$ cat src/rtl/shaft_odometer_if.sv
// Command handshake and status bundle for shaft_odometer.
interface shaft_odometer_if #(
  parameter int unsigned CNT_W = 16
);
  logic             cmd_valid;
  logic             cmd_ready;
  logic [CNT_W-1:0] cmd_target;
  logic             done;
  logic             stall;
  logic             running;
  logic [CNT_W-1:0] cnt_l;
  logic [CNT_W-1:0] cnt_r;

  modport master (
    output cmd_valid, cmd_target,
    input  cmd_ready, done, stall, running, cnt_l, cnt_r
  );

  modport slave (
    input  cmd_valid, cmd_target,
    output cmd_ready, done, stall, running, cnt_l, cnt_r
  );
endinterface

$ cat src/rtl/shaft_odometer.sv
// Shaft-encoder odometer: sync/debounce, per-wheel totals, one "move N ticks" command at a time.
// Optional stall abort enabled by defining SHAFT_ODOMETER_STALL_DETECT_EN.
module shaft_odometer #(
  parameter int unsigned DEBOUNCE_CYCLES = 50_000,
  parameter int unsigned CNT_W           = 16,
  parameter int unsigned STALL_CYCLES    = 25_000_000
) (
  input  logic           clk,
  input  logic           rst,
  input  logic           shaftPulseL,
  input  logic           shaftPulseR,
  shaft_odometer_if.slave bus
);
  localparam int unsigned DBC_W = $clog2(DEBOUNCE_CYCLES + 1);

  typedef enum logic [1:0] {IDLE, RUN, DONE} state_e;

  state_e           state_q, state_d;
  logic [1:0]       sync1_q, sync1_d, sync2_q, sync2_d;
  logic [1:0]       filt_q, filt_d, tick_q, tick_d;
  logic [1:0]       init_q, init_d;
  logic [DBC_W-1:0] dbc_q [2];
  logic [DBC_W-1:0] dbc_d [2];
  logic [CNT_W-1:0] cnt_q [2];
  logic [CNT_W-1:0] cnt_d [2];
  logic [CNT_W-1:0] seg_q [2];
  logic [CNT_W-1:0] seg_d [2];
  logic [CNT_W-1:0] target_q, target_d;
  logic             ge_q, ge_d, ready_q, ready_d, done_q, done_d;
  logic             running_q, running_d, stall_q, stall_d;
  logic             accept, stall_evt;

  // Input sync, debounce filter, tick detect and free-running totals (index 0 = left, 1 = right)
  always_comb begin
    sync1_d = {shaftPulseR, shaftPulseL};
    sync2_d = sync1_q;
    init_d  = (init_q != 2'd0) ? init_q - 2'd1 : init_q;
    for (int i = 0; i < 2; i++) begin
      filt_d[i] = filt_q[i];
      dbc_d[i]  = '0;
      // Preload with the value the sync stage is about to present, so a wheel resting high never ticks
      if (init_q != 2'd0) begin
        filt_d[i] = sync2_d[i];
      end else if (sync2_q[i] != filt_q[i]) begin
        if (dbc_q[i] == DBC_W'(DEBOUNCE_CYCLES - 1)) filt_d[i] = ~filt_q[i];
        else                                         dbc_d[i]  = dbc_q[i] + DBC_W'(1);
      end
      tick_d[i] = filt_d[i] & ~filt_q[i] & (init_q == 2'd0);
      cnt_d[i]  = cnt_q[i] + CNT_W'(tick_q[i]);
    end
  end

  // Command FSM and segment counters
  always_comb begin
    state_d  = state_q;
    target_d = target_q;
    stall_d  = stall_q;
    accept   = 1'b0;
    for (int i = 0; i < 2; i++) begin
      seg_d[i] = seg_q[i];
      if (state_q == RUN && tick_q[i] && seg_q[i] != {CNT_W{1'b1}}) seg_d[i] = seg_q[i] + CNT_W'(1);
    end
    case (state_q)
      IDLE: begin
        if (bus.cmd_valid && ready_q) begin
          accept   = 1'b1;
          target_d = bus.cmd_target;
          stall_d  = 1'b0;
          state_d  = (bus.cmd_target == '0) ? DONE : RUN;
        end
      end
      RUN: begin
        if (ge_q) begin
          state_d = DONE;
        end else if (stall_evt) begin
          state_d = IDLE;
          stall_d = 1'b1;
        end
      end
      DONE:    state_d = IDLE;
      default: state_d = IDLE;
    endcase
    if (accept) begin
      seg_d[0] = '0;
      seg_d[1] = '0;
    end
    // Compare registered against next segment values: done lands two cycles after the final tick
    ge_d      = (seg_d[0] >= target_d) && (seg_d[1] >= target_d);
    ready_d   = (state_d == IDLE);
    done_d    = (state_d == DONE);
    running_d = (state_d == RUN);
  end

`ifdef SHAFT_ODOMETER_STALL_DETECT_EN
  localparam int unsigned STL_W = $clog2(STALL_CYCLES + 1);

  logic [STL_W-1:0] tmr_q [2];
  logic [STL_W-1:0] tmr_d [2];

  // Per-wheel tick-free timers, only running while that wheel is still short of target
  always_comb begin
    stall_evt = 1'b0;
    for (int i = 0; i < 2; i++) begin
      tmr_d[i] = tmr_q[i];
      if (accept || tick_q[i]) begin
        tmr_d[i] = '0;
      end else if (state_q == RUN && seg_q[i] < target_q && tmr_q[i] != STL_W'(STALL_CYCLES)) begin
        tmr_d[i] = tmr_q[i] + STL_W'(1);
      end
      if (state_q == RUN && tmr_q[i] == STL_W'(STALL_CYCLES)) stall_evt = 1'b1;
    end
  end

  always_ff @(posedge clk) begin
    for (int i = 0; i < 2; i++) begin
      if (rst) tmr_q[i] <= '0;
      else     tmr_q[i] <= tmr_d[i];
    end
  end
`else
  assign stall_evt = 1'b0;
`endif

  always_ff @(posedge clk) begin
    if (rst) begin
      state_q   <= IDLE;
      sync1_q   <= '0;
      sync2_q   <= '0;
      filt_q    <= '0;
      tick_q    <= '0;
      init_q    <= 2'd2;
      target_q  <= '0;
      ge_q      <= 1'b0;
      ready_q   <= 1'b0;
      done_q    <= 1'b0;
      running_q <= 1'b0;
      stall_q   <= 1'b0;
      for (int i = 0; i < 2; i++) begin
        dbc_q[i] <= '0;
        cnt_q[i] <= '0;
        seg_q[i] <= '0;
      end
    end else begin
      state_q   <= state_d;
      sync1_q   <= sync1_d;
      sync2_q   <= sync2_d;
      filt_q    <= filt_d;
      tick_q    <= tick_d;
      init_q    <= init_d;
      target_q  <= target_d;
      ge_q      <= ge_d;
      ready_q   <= ready_d;
      done_q    <= done_d;
      running_q <= running_d;
      stall_q   <= stall_d;
      for (int i = 0; i < 2; i++) begin
        dbc_q[i] <= dbc_d[i];
        cnt_q[i] <= cnt_d[i];
        seg_q[i] <= seg_d[i];
      end
    end
  end

  assign bus.cmd_ready = ready_q;
  assign bus.done      = done_q;
  assign bus.stall     = stall_q;
  assign bus.running   = running_q;
  assign bus.cnt_l     = cnt_q[0];
  assign bus.cnt_r     = cnt_q[1];
endmodule

$ cat src/flat_wrapper.sv
// flat-port wrapper written by rule: the top's interface ports become plain ports
module shaft_odometer_flat 
#(
  parameter int unsigned DEBOUNCE_CYCLES = 50_000,
  parameter int unsigned CNT_W           = 16,
  parameter int unsigned STALL_CYCLES    = 25_000_000
)
  (clk, rst, shaftPulseL, shaftPulseR, bus_cmd_valid, bus_cmd_target, bus_cmd_ready, bus_done, bus_stall, bus_running, bus_cnt_l, bus_cnt_r);
  shaft_odometer_if #(.CNT_W(CNT_W)) bus_i ();
  input  logic clk;
  input  logic rst;
  input  logic shaftPulseL;
  input  logic shaftPulseR;
  input wire logic [$bits(bus_i.cmd_valid)-1:0] bus_cmd_valid;
  input wire logic [$bits(bus_i.cmd_target)-1:0] bus_cmd_target;
  output wire logic [$bits(bus_i.cmd_ready)-1:0] bus_cmd_ready;
  output wire logic [$bits(bus_i.done)-1:0] bus_done;
  output wire logic [$bits(bus_i.stall)-1:0] bus_stall;
  output wire logic [$bits(bus_i.running)-1:0] bus_running;
  output wire logic [$bits(bus_i.cnt_l)-1:0] bus_cnt_l;
  output wire logic [$bits(bus_i.cnt_r)-1:0] bus_cnt_r;
  assign bus_i.cmd_valid = bus_cmd_valid;
  assign bus_i.cmd_target = bus_cmd_target;
  assign bus_cmd_ready = bus_i.cmd_ready;
  assign bus_done = bus_i.done;
  assign bus_stall = bus_i.stall;
  assign bus_running = bus_i.running;
  assign bus_cnt_l = bus_i.cnt_l;
  assign bus_cnt_r = bus_i.cnt_r;
  shaft_odometer #(.DEBOUNCE_CYCLES(DEBOUNCE_CYCLES), .CNT_W(CNT_W), .STALL_CYCLES(STALL_CYCLES)) u_core (.clk(clk), .rst(rst), .shaftPulseL(shaftPulseL), .shaftPulseR(shaftPulseR), .bus(bus_i));
endmodule
$ cat config.mk
export PLATFORM = asap7
export DESIGN_NAME = shaft_odometer_flat
export DESIGN_NICKNAME = d
export VERILOG_FILES = /design/src/rtl/shaft_odometer_if.sv /design/src/rtl/shaft_odometer.sv /design/src/flat_wrapper.sv
export SDC_FILE = /design/constraint.sdc
export NUM_CORES = 1
export LEC_CHECK = 0
export BUFFER_PORTS_ARGS = -buffer_cell BUFx2_ASAP7_75t_R
export CORE_UTILIZATION = 44
export CORNER = BC
export CTS_CLUSTER_DIAMETER = 50
export DETAILED_ROUTE_END_ITERATION = 6
export PLACE_DENSITY_LB_ADDON = 0.25
export SLEW_MARGIN = 20
export SYNTH_ARGS = -nofsm -noshare
export SYNTH_HDL_FRONTEND = slang
export SYNTH_SLANG_ARGS = --single-unit
export TNS_END_PERCENT = 100
$ cat constraint.sdc
# times in ps, capacitances in fF
create_clock -name clk -period 470 [get_ports clk]
set_input_delay 70.5 -clock clk [delete_from_list [all_inputs] [get_ports clk]]
set_output_delay 70.5 -clock clk [all_outputs]
set_load 0.5 [all_outputs]
==> impl_metrics.py, run 1 <==
metrics = {
    "run_status": {
        "outcome": "finished clean",
    },
    "synth": {
        "synth-compound-area-share": 0.1360,
        "syn_inst": 774,
        "syn_nets": 795,
        "yosys_most_used_dff": "DFFHQNx1",
        "syn_avg_cell_area_um2": 0.1295,
        "synth_warnings": 1,
        "yosys.area_share.simple": 0.3473,
        "synth_comb_area_leader": "simple AND/OR/NAND/NOR gates",
        "synth-xor-area-share": 0.07083,
        "synthAdderAreaFrac": 0.01571,
        "synthArstFlopShare": 0,
        "synth_seq_cells": 126,
        "ys_types": 46,
        "seq_area_frac_synth": 0.3665,
        "syn-cell-area_um2": 100.3,
    },
    "die": {
        "io_pins": 57,
        "fp-row-count": 55,
        "die-height_um": 17.09,
        "dieArea_um2": 292.2,
        "core_area_um2": 223.7,
        "die_x_um": 17.09,
        "initial_utilization": 0.4481,
    },
    "power": {
        "comb_power_share": 0.087,
        "power.density_mw_per_mm2": 9036,
        "p_leak_nw": 71.92,
        "p_clk_frac": 0.497,
        "power.total_mw": 1.008,
        "peakVddDrop_mv": 3.007,
        "seqPwrFrac": 0.415,
        "p_sw_mw": 0.2512,
        "sw_frac_of_total": 0.2491,
        "p_int_mw": 0.7571,
    },
    "final_layout": {
        "area_growth_pct": 11.31,
        "num-fill-cells": 1090,
        "num_antenna_cells": 0,
        "drive_gt1_frac": 0.3106,
        "nets": 846,
    },
    "critical_path": {
        "required_ps": 523,
        "cp-end-kind": "flop",
        "crit_chain": "NAND2x1, OR3x1, AND5x1, AO21x1, XNOR2x2, AND5x1, AND5x1, OA21x2, OA221x2",
        "crit_cells": 9,
        "worstPathArrival_ps": 411,
        "path_common_cell": "AND5x1",
        "worstSetupPathType": "reg -> reg",
        "critPathTopFamily": "simple AND/OR/NAND/NOR gates",
        "reg2reg_slack_ps": 112,
        "endpoint": "u_core.ge_q",
        "r2r-end": "u_core.ge_q",
        "startpoint_type": "flop",
        "path_buf_inv": 0,
        "crit_fanout": 27,
        "rr_startpoint": "u_core.bus.running",
        "reg2reg_depth": 9,
        "cp_slowest_stage_delay_ps": 73,
        "cpMaxStageDelayCell": "OR3x1",
        "timing.critical_path.from": "u_core.bus.running",
    },
    "clock_tree": {
        "cts_root_buf": "BUFx4",
        "clk_latency_ps": 62,
        "cts_tree": "done",
        "clkTransAtPathRegs_ps": 13,
        "postCtsSetupBuffers": 0,
        "cts-buffers-inserted": 17,
        "ctsResizeCount": 0,
        "cts_buffer_depth": 2,
        "cts_max_level": 4,
        "cts_num_sinks": 126,
        "ctsHoldBuffers": 0,
    },
    "flow_run": {
        "drv_cap": 0,
    },
    "detailed_routing": {
        "vias": 6767,
        "drt_wl_total_mm": 1.827,
        "wl_per_cell_um": 1.929,
        "drt_iter0_markers": 176,
        "firstDrtPassIters": 4,
        "drtAntennaViolNets": 0,
        "drc": 0,
        "vias_per_cell": 7.146,
    },
    "global_route": {
        "grt_max_degree": 59,
        "grt_pass1_vias": 6195,
        "grt_first_pass_wirelength_mm": 2.955,
        "grt_usage": 0.07876,
        "grt_remaining_overflow": 0,
    },
    "timing": {
        "finalCritPeriodShare": 0.7610,
        "fmax_mhz": 2796,
        "worstMarginPinSlew_ps": 160.4,
        "post-route-min-period_ps": 357.7,
        "whs_ps": 21.05,
        "clock_skew_ps": 4.064,
        "setup_ws_ps": 112.3,
        "finalSetupViolations": 0,
        "tns_ps": 0,
        "hold_viol": 0,
        "grt_setup_unrepaired": "false",
        "slew_violations": 0,
        "slew-limit-headroom": 0.4987,
    },
    "placed_design": {
        "gp_congestion": 0.5657,
        "pre_cts_ws_ps": 93.28,
        "io_buffers": 55,
        "hpwl_mm": 1.325,
    },
    "hold_path": {
        "hp-class": "in -> reg",
    },
}
==> power groups by stage <==
stage	combinational [mW]	sequential (mW)	clock, mW
floorplan	0.0785	0.430	0
global placement	0.0876	0.431	0
detailed placement	0.0878	0.431	0
CTS	0.0882	0.419	0.506
global route	0.0921	0.418	0.521
finish	0.0882	0.419	0.502
==> registers in the layout, indices dropped and copies added, names as in the netlist <==
name,count
u_core.cnt_q,32
u_core.dbc_q,32
u_core.seg_q,32
u_core.target_q,16
u_core.filt_q,2
u_core.init_q,2
u_core.sync1_q,2
u_core.sync2_q,2
u_core.tick_q,2
u_core.bus.cmd_ready,1
u_core.bus.done,1
u_core.bus.running,1
u_core.ge_q,1
==> placed cells by master, fill, tap and decap left out, drive strengths merged, types with 2 or more instances in the layout <==
master   count
AO31         3
XOR2        20
OA31         6
OAI21       15
CKINVDC      2
OR5         16
AO221        6
MAJ         12
DFFHQN     126
AND3        80
OA21        10
OA221        3
INV         90
NOR2        50
NAND3        3
OA211       13
AO32         7
AOI21        5
AOI211       2
NOR3         5
XNOR2       24
AND2        45
NAND2       58
AO211        2
AO21        37
OR3         33
OR2         24
AND5        13
BUF         82
AND4        14
OR4         28
==> Yosys cell counts, types with 19 or more instances <==
| library cell | instances | share of area |
|---|---|---|
| DFFHQNx1 | 126 | 0.37 |
| AND3x1 | 80 | 0.070 |
| INVx1 | 80 | 0.035 |
| NAND2x1 | 58 | 0.051 |
| NOR2x1 | 50 | 0.044 |
| AND2x2 | 44 | 0.038 |
| AO21x1 | 37 | 0.032 |
| OR3x1 | 32 | 0.028 |
| OR4x1 | 26 | 0.026 |
| OR2x2 | 23 | 0.020 |
| XNOR2x2 | 22 | 0.035 |
| XOR2x2 | 19 | 0.030 |
==> stage by stage <==
| step | area (µm²) | cells | util |
|---|---|---|---|
| floorplan | 100.3 | 774 | - |
| global placement | 105.4 | 916 | 0.4710 |
| detailed placement | 105.4 | 916 | 0.4710 |
| CTS | 111.6 | 947 | 0.4988 |
| global route | 111.6 | 947 | 0.4988 |
| finish | 111.6 | 947 | 0.4988 |
==> layer usage <==
layer / GRT usage / vias up / routed length, µm
M7: 0 / - / 0
M2: 0.1921 / 3660 / 813
M4: 0.02988 / 39 / 141
M5: 0.01752 / 0 / 30
M6: 0 / 0 / 0
M1: - / 2791 / -
M3: 0.1465 / 277 / 842
==> logic make-up (layout without fill, tap and decap cells) <==
group / Yosys count / after routing
xor gates and xnor gates: 44 / 44
buffers and inverters: 111 / 174
AOI/OAI and AO/OA: 111 / 111
DFF: 126 / 126
other: 1 / 1
adders and majority gates: 12 / 12
and+or+nand+nor: 369 / 369
==> worst register-to-register path, delay by kind of cell, from the launching register on <==
kind / cells / stage delay, ps
simple gates: 5 / 218
xor+xnor: 1 / 24
flops: 1 / 57
compound gates: 3 / 50
==> worst min-delay path by stage <==
stage | start | to | slack [ps] | cells after the start
after floorplan | u_core.sync1_q[0] | u_core.sync2_q[0] | 34 | 1
after global placement | u_core.sync1_q[0] | u_core.sync2_q[0] | 36 | 1
after detailed placement | u_core.sync1_q[0] | u_core.sync2_q[0] | 36 | 1
after CTS | shaftPulseL | u_core.sync1_q[0] | 19 | 2
after global routing | shaftPulseL | u_core.sync1_q[0] | 17 | 2
final | shaftPulseL | u_core.sync1_q[0] | 21 | 2
==> area by class of cell <==
cell class	count	area, µm²	area share
clock buffers	21	4.709	0.04220
clock inverters	10	1.502	0.01346
inverters	82	3.616	0.03240
multi-input cells	536	57.12	0.5119
flip-flops and latches	126	36.74	0.3292
well taps	110	3.208	0.02874
tie cells	1	0.04374	0.0003920
repair buffers	61	4.651	0.04168
Power figures use the tool's default switching activity.
==> inputs of run 2 (changes only) <==
==> constraint.sdc (replaced) <==
# times in ps, capacitances in fF
create_clock -name clk -period 310 [get_ports clk]
set_input_delay 46.5 -clock clk [delete_from_list [all_inputs] [get_ports clk]]
set_output_delay 46.5 -clock clk [all_outputs]
set_load 0.5 [all_outputs]
==> impl_metrics.py, run 2 (synthesized netlist as in run 1, its figures left out) <==
metrics = {
    "placed_design": {
        "gp_congestion": 0.5722,
        "hpwl_mm": 1.411,
        "pre_cts_ws_ps": 0.8609,
        "io_buffers": 55,
        "placedInstanceArea_um2": 110.8,
    },
    "final_layout": {
        "area_growth_pct": 17.68,
        "num_antenna_cells": 0,
        "seqCellArea_um2": 36.76,
        "layout_commonest_cell": "DFFHQNx1",
        "layout_common_cells": "DFFHQNx1, INVx1, AND3x1",
        "reg_top3": "u_core.cnt_q: 32 flops, u_core.dbc_q: 32 flops, u_core.seg_q: 32 flops",
        "num-fill-cells": 1101,
        "drive_gt1_frac": 0.3629,
        "multi_input_area_um2": 57.15,
        "stdcell_area_um2": 118.0,
        "nets": 909,
        "fin_util": 0.5273,
    },
    "critical_path": {
        "crit_chain": "OR4x2, OR5x1, OR5x1, AO21x2, XNOR2x2, AND5x1, AND5x1, OA21x2, OA221x2",
        "cpMaxStageDelayCell": "OR5x1",
        "rr_startpoint": "u_core.seg_q[0][1]",
        "worstSetupPathType": "reg -> reg",
        "reg2reg_slack_ps": 6,
        "critPathTopFamily": "simple AND/OR/NAND/NOR gates",
        "cp_slowest_stage_delay_ps": 44,
        "cp-end-kind": "flop",
        "r2r-end": "u_core.ge_q",
        "path_buf_inv": 0,
        "crit_fanout": 5,
        "required_ps": 362,
        "reg2reg_depth": 9,
        "worstPathArrival_ps": 356,
        "startpoint_type": "flop",
    },
    "flow_run": {
        "drv_cap": 0,
    },
    "power": {
        "p_sw_mw": 0.3980,
        "p_clk_frac": 0.503,
        "p_int_mw": 1.168,
        "comb_power_share": 0.092,
        "peakVddDrop_mv": 4.991,
        "p_leak_nw": 81.06,
        "seqPwrFrac": 0.405,
        "sw_frac_of_total": 0.2542,
        "power.density_mw_per_mm2": 13270,
    },
    "global_route": {
        "grt_pass1_vias": 6446,
        "grt_max_degree": 38,
        "grt_first_pass_wirelength_mm": 3.033,
        "grt_usage": 0.08066,
        "grt_remaining_overflow": 0,
    },
    "hold_path": {
        "hp-start": "shaftPulseR",
        "hp-class": "in -> reg",
        "hold_path_depth": 3,
        "hold_end": "u_core.sync1_q[1]",
    },
    "timing": {
        "fmax_mhz": 3288,
        "finalSetupViolations": 0,
        "tns_ps": 0,
        "setup_ws_ps": 5.830,
        "finalCritPeriodShare": 0.9812,
        "whs_ps": 8.150,
        "clock_skew_ps": 4.981,
        "slew-limit-headroom": 0.7326,
        "worstMarginPinSlew_ps": 85.57,
        "hold_viol": 0,
        "post-route-min-period_ps": 304.2,
        "slew_violations": 0,
    },
    "clock_tree": {
        "cts_num_sinks": 126,
        "cts-buffers-inserted": 17,
        "cts_tree": "done",
        "cts_buffer_depth": 2,
        "cts_max_level": 4,
        "cts_root_buf": "BUFx4",
        "clk_latency_ps": 63,
        "clkTransAtPathRegs_ps": 13,
    },
    "detailed_routing": {
        "vias": 7029,
        "drtAntennaViolNets": 0,
        "wl_per_cell_um": 1.887,
        "wl_m3_um": 902,
        "drc": 0,
        "drt_iter0_markers": 144,
        "drt_wl_total_mm": 1.908,
        "firstDrtPassIters": 4,
        "wl_m4_um": 146,
        "vias_per_cell": 6.953,
        "m2Wirelength_um": 826,
    },
    "die": {
        "fp-row-count": 55,
        "core_area_um2": 223.7,
        "io_pins": 57,
        "initial_utilization": 0.4481,
        "die-height_um": 17.09,
        "dieArea_um2": 292.2,
        "die_x_um": 17.09,
    },
    "run_status": {
        "outcome": "finished clean",
    },
}
[run 2: cell types whose count changed in the layout (fill, tap and decap cells not counted), moves of 2 or more]
cell	before	now
BUFx12	2	0
BUFx2	55	57
BUFx3	4	62
BUFx6f	2	5
CKINVDCx5p33	1	3
INVx5	4	1
[run 2: final cells by class]
type / instances / area share
inverter: 82 / 0.03065
clock buffer: 21 / 0.04066
tie: 1 / 0.0003707
multi-input combinational: 536 / 0.4844
sequential: 126 / 0.3115
tap: 110 / 0.02719
clock inverter: 11 / 0.01780
timing repair buffer: 124 / 0.08737
[run 2: how the worst max path moves through the flow]
stage / end / slack [ps] / cells past startpoint / from
after floorplan: u_core.ge_q / 1 / 9 / u_core.seg_q[0][1]
after global placement: u_core.ge_q / 5 / 9 / u_core.seg_q[0][1]
after detailed placement: u_core.ge_q / 0.9 / 9 / u_core.seg_q[0][1]
after CTS: u_core.ge_q / 6 / 9 / u_core.seg_q[0][1]
after global routing: u_core.ge_q / -0.4 / 9 / u_core.seg_q[0][1]
final: u_core.ge_q / 6 / 9 / u_core.seg_q[0][1]
[run 2: per-stage QoR]
step | cells | power (mW)
floorplan | 774 | 0.7707
global placement | 975 | 0.7968
detailed placement | 975 | 0.7968
CTS | 1009 | 1.572
global route | 1011 | 1.597
finish | 1011 | 1.566
[run 2: tightest hold or removal path, cell delays in order]
cell and delay, ps:
BUFx2 10, BUFx2 12, AND2x2 13
[run 2: routing by layer]
metal,GRT usage,vias up,part of all wire
M1,-,2919,-
M2,0.1959,3754,0.43
M3,0.1543,320,0.47
M4,0.02620,36,0.077
M5,0.01781,0,0.017
M6,0,0,0
M7,0,-,0
[run 2: power groups by stage]
stage | Clock, mW | Combinational, mW | Sequential (mW)
after floorplan | 0 | 0.119 | 0.652
after global placement | 0 | 0.143 | 0.653
after detailed placement | 0 | 0.143 | 0.653
after CTS | 0.793 | 0.145 | 0.634
after global routing | 0.813 | 0.150 | 0.634
final | 0.787 | 0.145 | 0.634
[run 2: repair_timing]
action / CTS / global route
endpoints found under the setup margin: 1 / 1
hold endpoints to repair: 2 / 0
setup buffers: 0 / 2
gates cloned: 0 / 0
pin swaps: 1 / 2
hold buffers: 2 / 0
resized for setup: 0 / 1
==> inputs of run 3 (changes only) <==
--- a/config.mk
+++ b/config.mk
@@ -10,7 +10,7 @@
 export CORNER = BC
 export CTS_CLUSTER_DIAMETER = 50
 export DETAILED_ROUTE_END_ITERATION = 6
-export PLACE_DENSITY_LB_ADDON = 0.25
+export PLACE_DENSITY_LB_ADDON = 0.2
 export SLEW_MARGIN = 20
 export SYNTH_ARGS = -nofsm -noshare
 export SYNTH_HDL_FRONTEND = slang
==> impl_metrics.py, run 3 (synthesized netlist as in run 1, its figures left out) <==
metrics = {
    "critical_path": {
        "critPathTopFamily": "simple AND/OR/NAND/NOR gates",
        "startpoint_type": "flop",
        "worstSetupPathType": "reg -> reg",
        "cp-end-kind": "flop",
        "worstPathArrival_ps": 356,
        "path_common_cell": "AND5x1",
        "path_buf_inv": 0,
        "crit_chain": "OR4x1, OR4x2, OR5x1, AO21x1, XNOR2x2, AND5x1, AND5x1, OA21x2, OA221x2",
        "cpMaxStageDelayCell": "OR4x2",
        "required_ps": 362,
        "crit_fanout": 8,
        "cp_slowest_stage_delay_ps": 43,
    },
    "placed_design": {
        "hpwl_mm": 1.502,
        "dp.cells": 968,
        "gp_congestion": 0.5733,
        "placedInstanceArea_um2": 110.0,
        "io_buffers": 55,
    },
    "flow_run": {
        "drv_cap": 0,
    },
    "timing": {
        "worstMarginPinSlew_ps": 86.76,
        "hold_viol": 0,
        "finalSetupViolations": 0,
        "finalCritPeriodShare": 0.9796,
        "fmax_mhz": 3293,
        "post-route-min-period_ps": 303.7,
        "tns_ps": 0,
        "slew_violations": 0,
        "slew-limit-headroom": 0.7289,
        "clock_skew_ps": 5.859,
        "grt_setup_unrepaired": "false",
    },
    "global_route": {
        "grt_remaining_overflow": 0,
        "grt_first_pass_wirelength_mm": 3.211,
        "m4_usage": 0.02538,
        "grt-busiest-layer": "M2",
        "m2_usage": 0.1917,
        "use_m3": 0.1747,
        "grt_pass1_vias": 6898,
        "grt_max_degree": 33,
        "grt_usage": 0.08494,
    },
    "die": {
        "initial_utilization": 0.4481,
        "io_pins": 57,
        "fp-row-count": 55,
        "dieArea_um2": 292.2,
        "die_x_um": 17.09,
        "die-height_um": 17.09,
        "core_area_um2": 223.7,
    },
    "power": {
        "p_leak_nw": 79.22,
        "peakVddDrop_mv": 4.557,
        "power.density_mw_per_mm2": 13110,
    },
    "detailed_routing": {
        "wl_m3_um": 987,
        "drt_wl_total_mm": 1.981,
        "drtAntennaViolNets": 0,
        "m2Wirelength_um": 801,
        "vias": 7140,
        "drt_iter0_markers": 196,
        "wl_per_cell_um": 1.975,
        "vias_per_cell": 7.119,
        "firstDrtPassIters": 6,
        "drc": 0,
        "wl_m4_um": 150,
    },
    "final_layout": {
        "stdcell_area_um2": 117.1,
        "layout_commonest_cell": "DFFHQNx1",
        "num-fill-cells": 1113,
        "num_antenna_cells": 0,
        "layout_common_cells": "DFFHQNx1, INVx1, AND3x1",
        "reg_top3": "u_core.cnt_q: 32 flops, u_core.dbc_q: 32 flops, u_core.seg_q: 32 flops",
        "area_growth_pct": 16.78,
        "layout.cells.non_filler": 1003,
        "nets": 901,
        "drive_gt1_frac": 0.3572,
    },
    "clock_tree": {
        "cts_buffer_depth": 2,
        "cts_num_sinks": 126,
        "clkTransAtPathRegs_ps": 13,
        "cts_max_level": 4,
        "cts-buffers-inserted": 17,
        "clk_latency_ps": 63,
        "cts_root_buf": "BUFx4",
        "cts_tree": "done",
        "postCtsSetupBuffers": 0,
    },
    "hold_path": {
        "hp-class": "in -> reg",
    },
    "run_status": {
        "outcome": "finished clean",
    },
}
run 3: cell types whose count changed in the layout (fill, tap and decap cells not counted), sizes merged:
| cell | delta |
|---|---|
| BUF | -9 |
| CKINVDC | +1 |
run 3: per-layer routing:
metal	part of all wire	vias to the layer above
M7	0	-
M1	-	2904
M6	0	0
M3	0.50	313
M4	0.076	54
M2	0.40	3869
M5	0.021	0
run 3: worst min-delay path, stage by stage:
cell    delay (ps)
BUFx2           10
BUFx2           12
AND2x2          13
run 3: cell type report:
type	count	area [µm²]	share of cell area
Tap cell	110	3.208	0.02740
Timing Repair Buffer	116	9.477	0.08095
Clock buffer	20	4.476	0.03823
Inverter	82	3.616	0.03088
Multi-Input combinational cell	536	57.15	0.4882
Tie cell	1	0.04374	0.0003736
Sequential cell	126	36.76	0.3139
Clock inverter	12	2.347	0.02005
run 3: power breakdown:
group	leakage (nW)	internal, mW	switching (mW)
Sequential	20.8	0.626	0.00806
Combinational	53.0	0.0698	0.0755
Clock	5.42	0.444	0.312
Total	79.2	1.14	0.395
run 3: per-stage QoR:
step	util	power, mW	hold slack (ps)	worst slack, ps
5_1_grt	0.5233	1.567	4.926	0.5080
6_report	0.5233	1.535	8.093	6.309
2_1_floorplan	-	0.7707	33.91	1.377
4_1_cts	0.5232	1.542	4.592	1.943
3_5_place_dp	0.4918	0.7971	34.83	2.555
3_3_place_gp	0.4918	0.7963	34.62	4.748
run 3: repair_timing:
action	4_1_cts	5_1_grt
hold endpoints to repair	4	0
resized for setup	0	1
hold buffers	3	0
endpoints found under the setup margin	0	1
run 3: final timing paths:
path	from	endpoint	slack, ps	cells after the start
worst max-delay path	u_core.seg_q[0][17]	u_core.ge_q	6	9
worst min register to register	u_core.sync1_q[0]	u_core.sync2_q[0]	31	1
worst min-delay path	shaftPulseL	u_core.sync1_q[0]	8	3
worst max register to register	u_core.seg_q[0][17]	u_core.ge_q	6	9
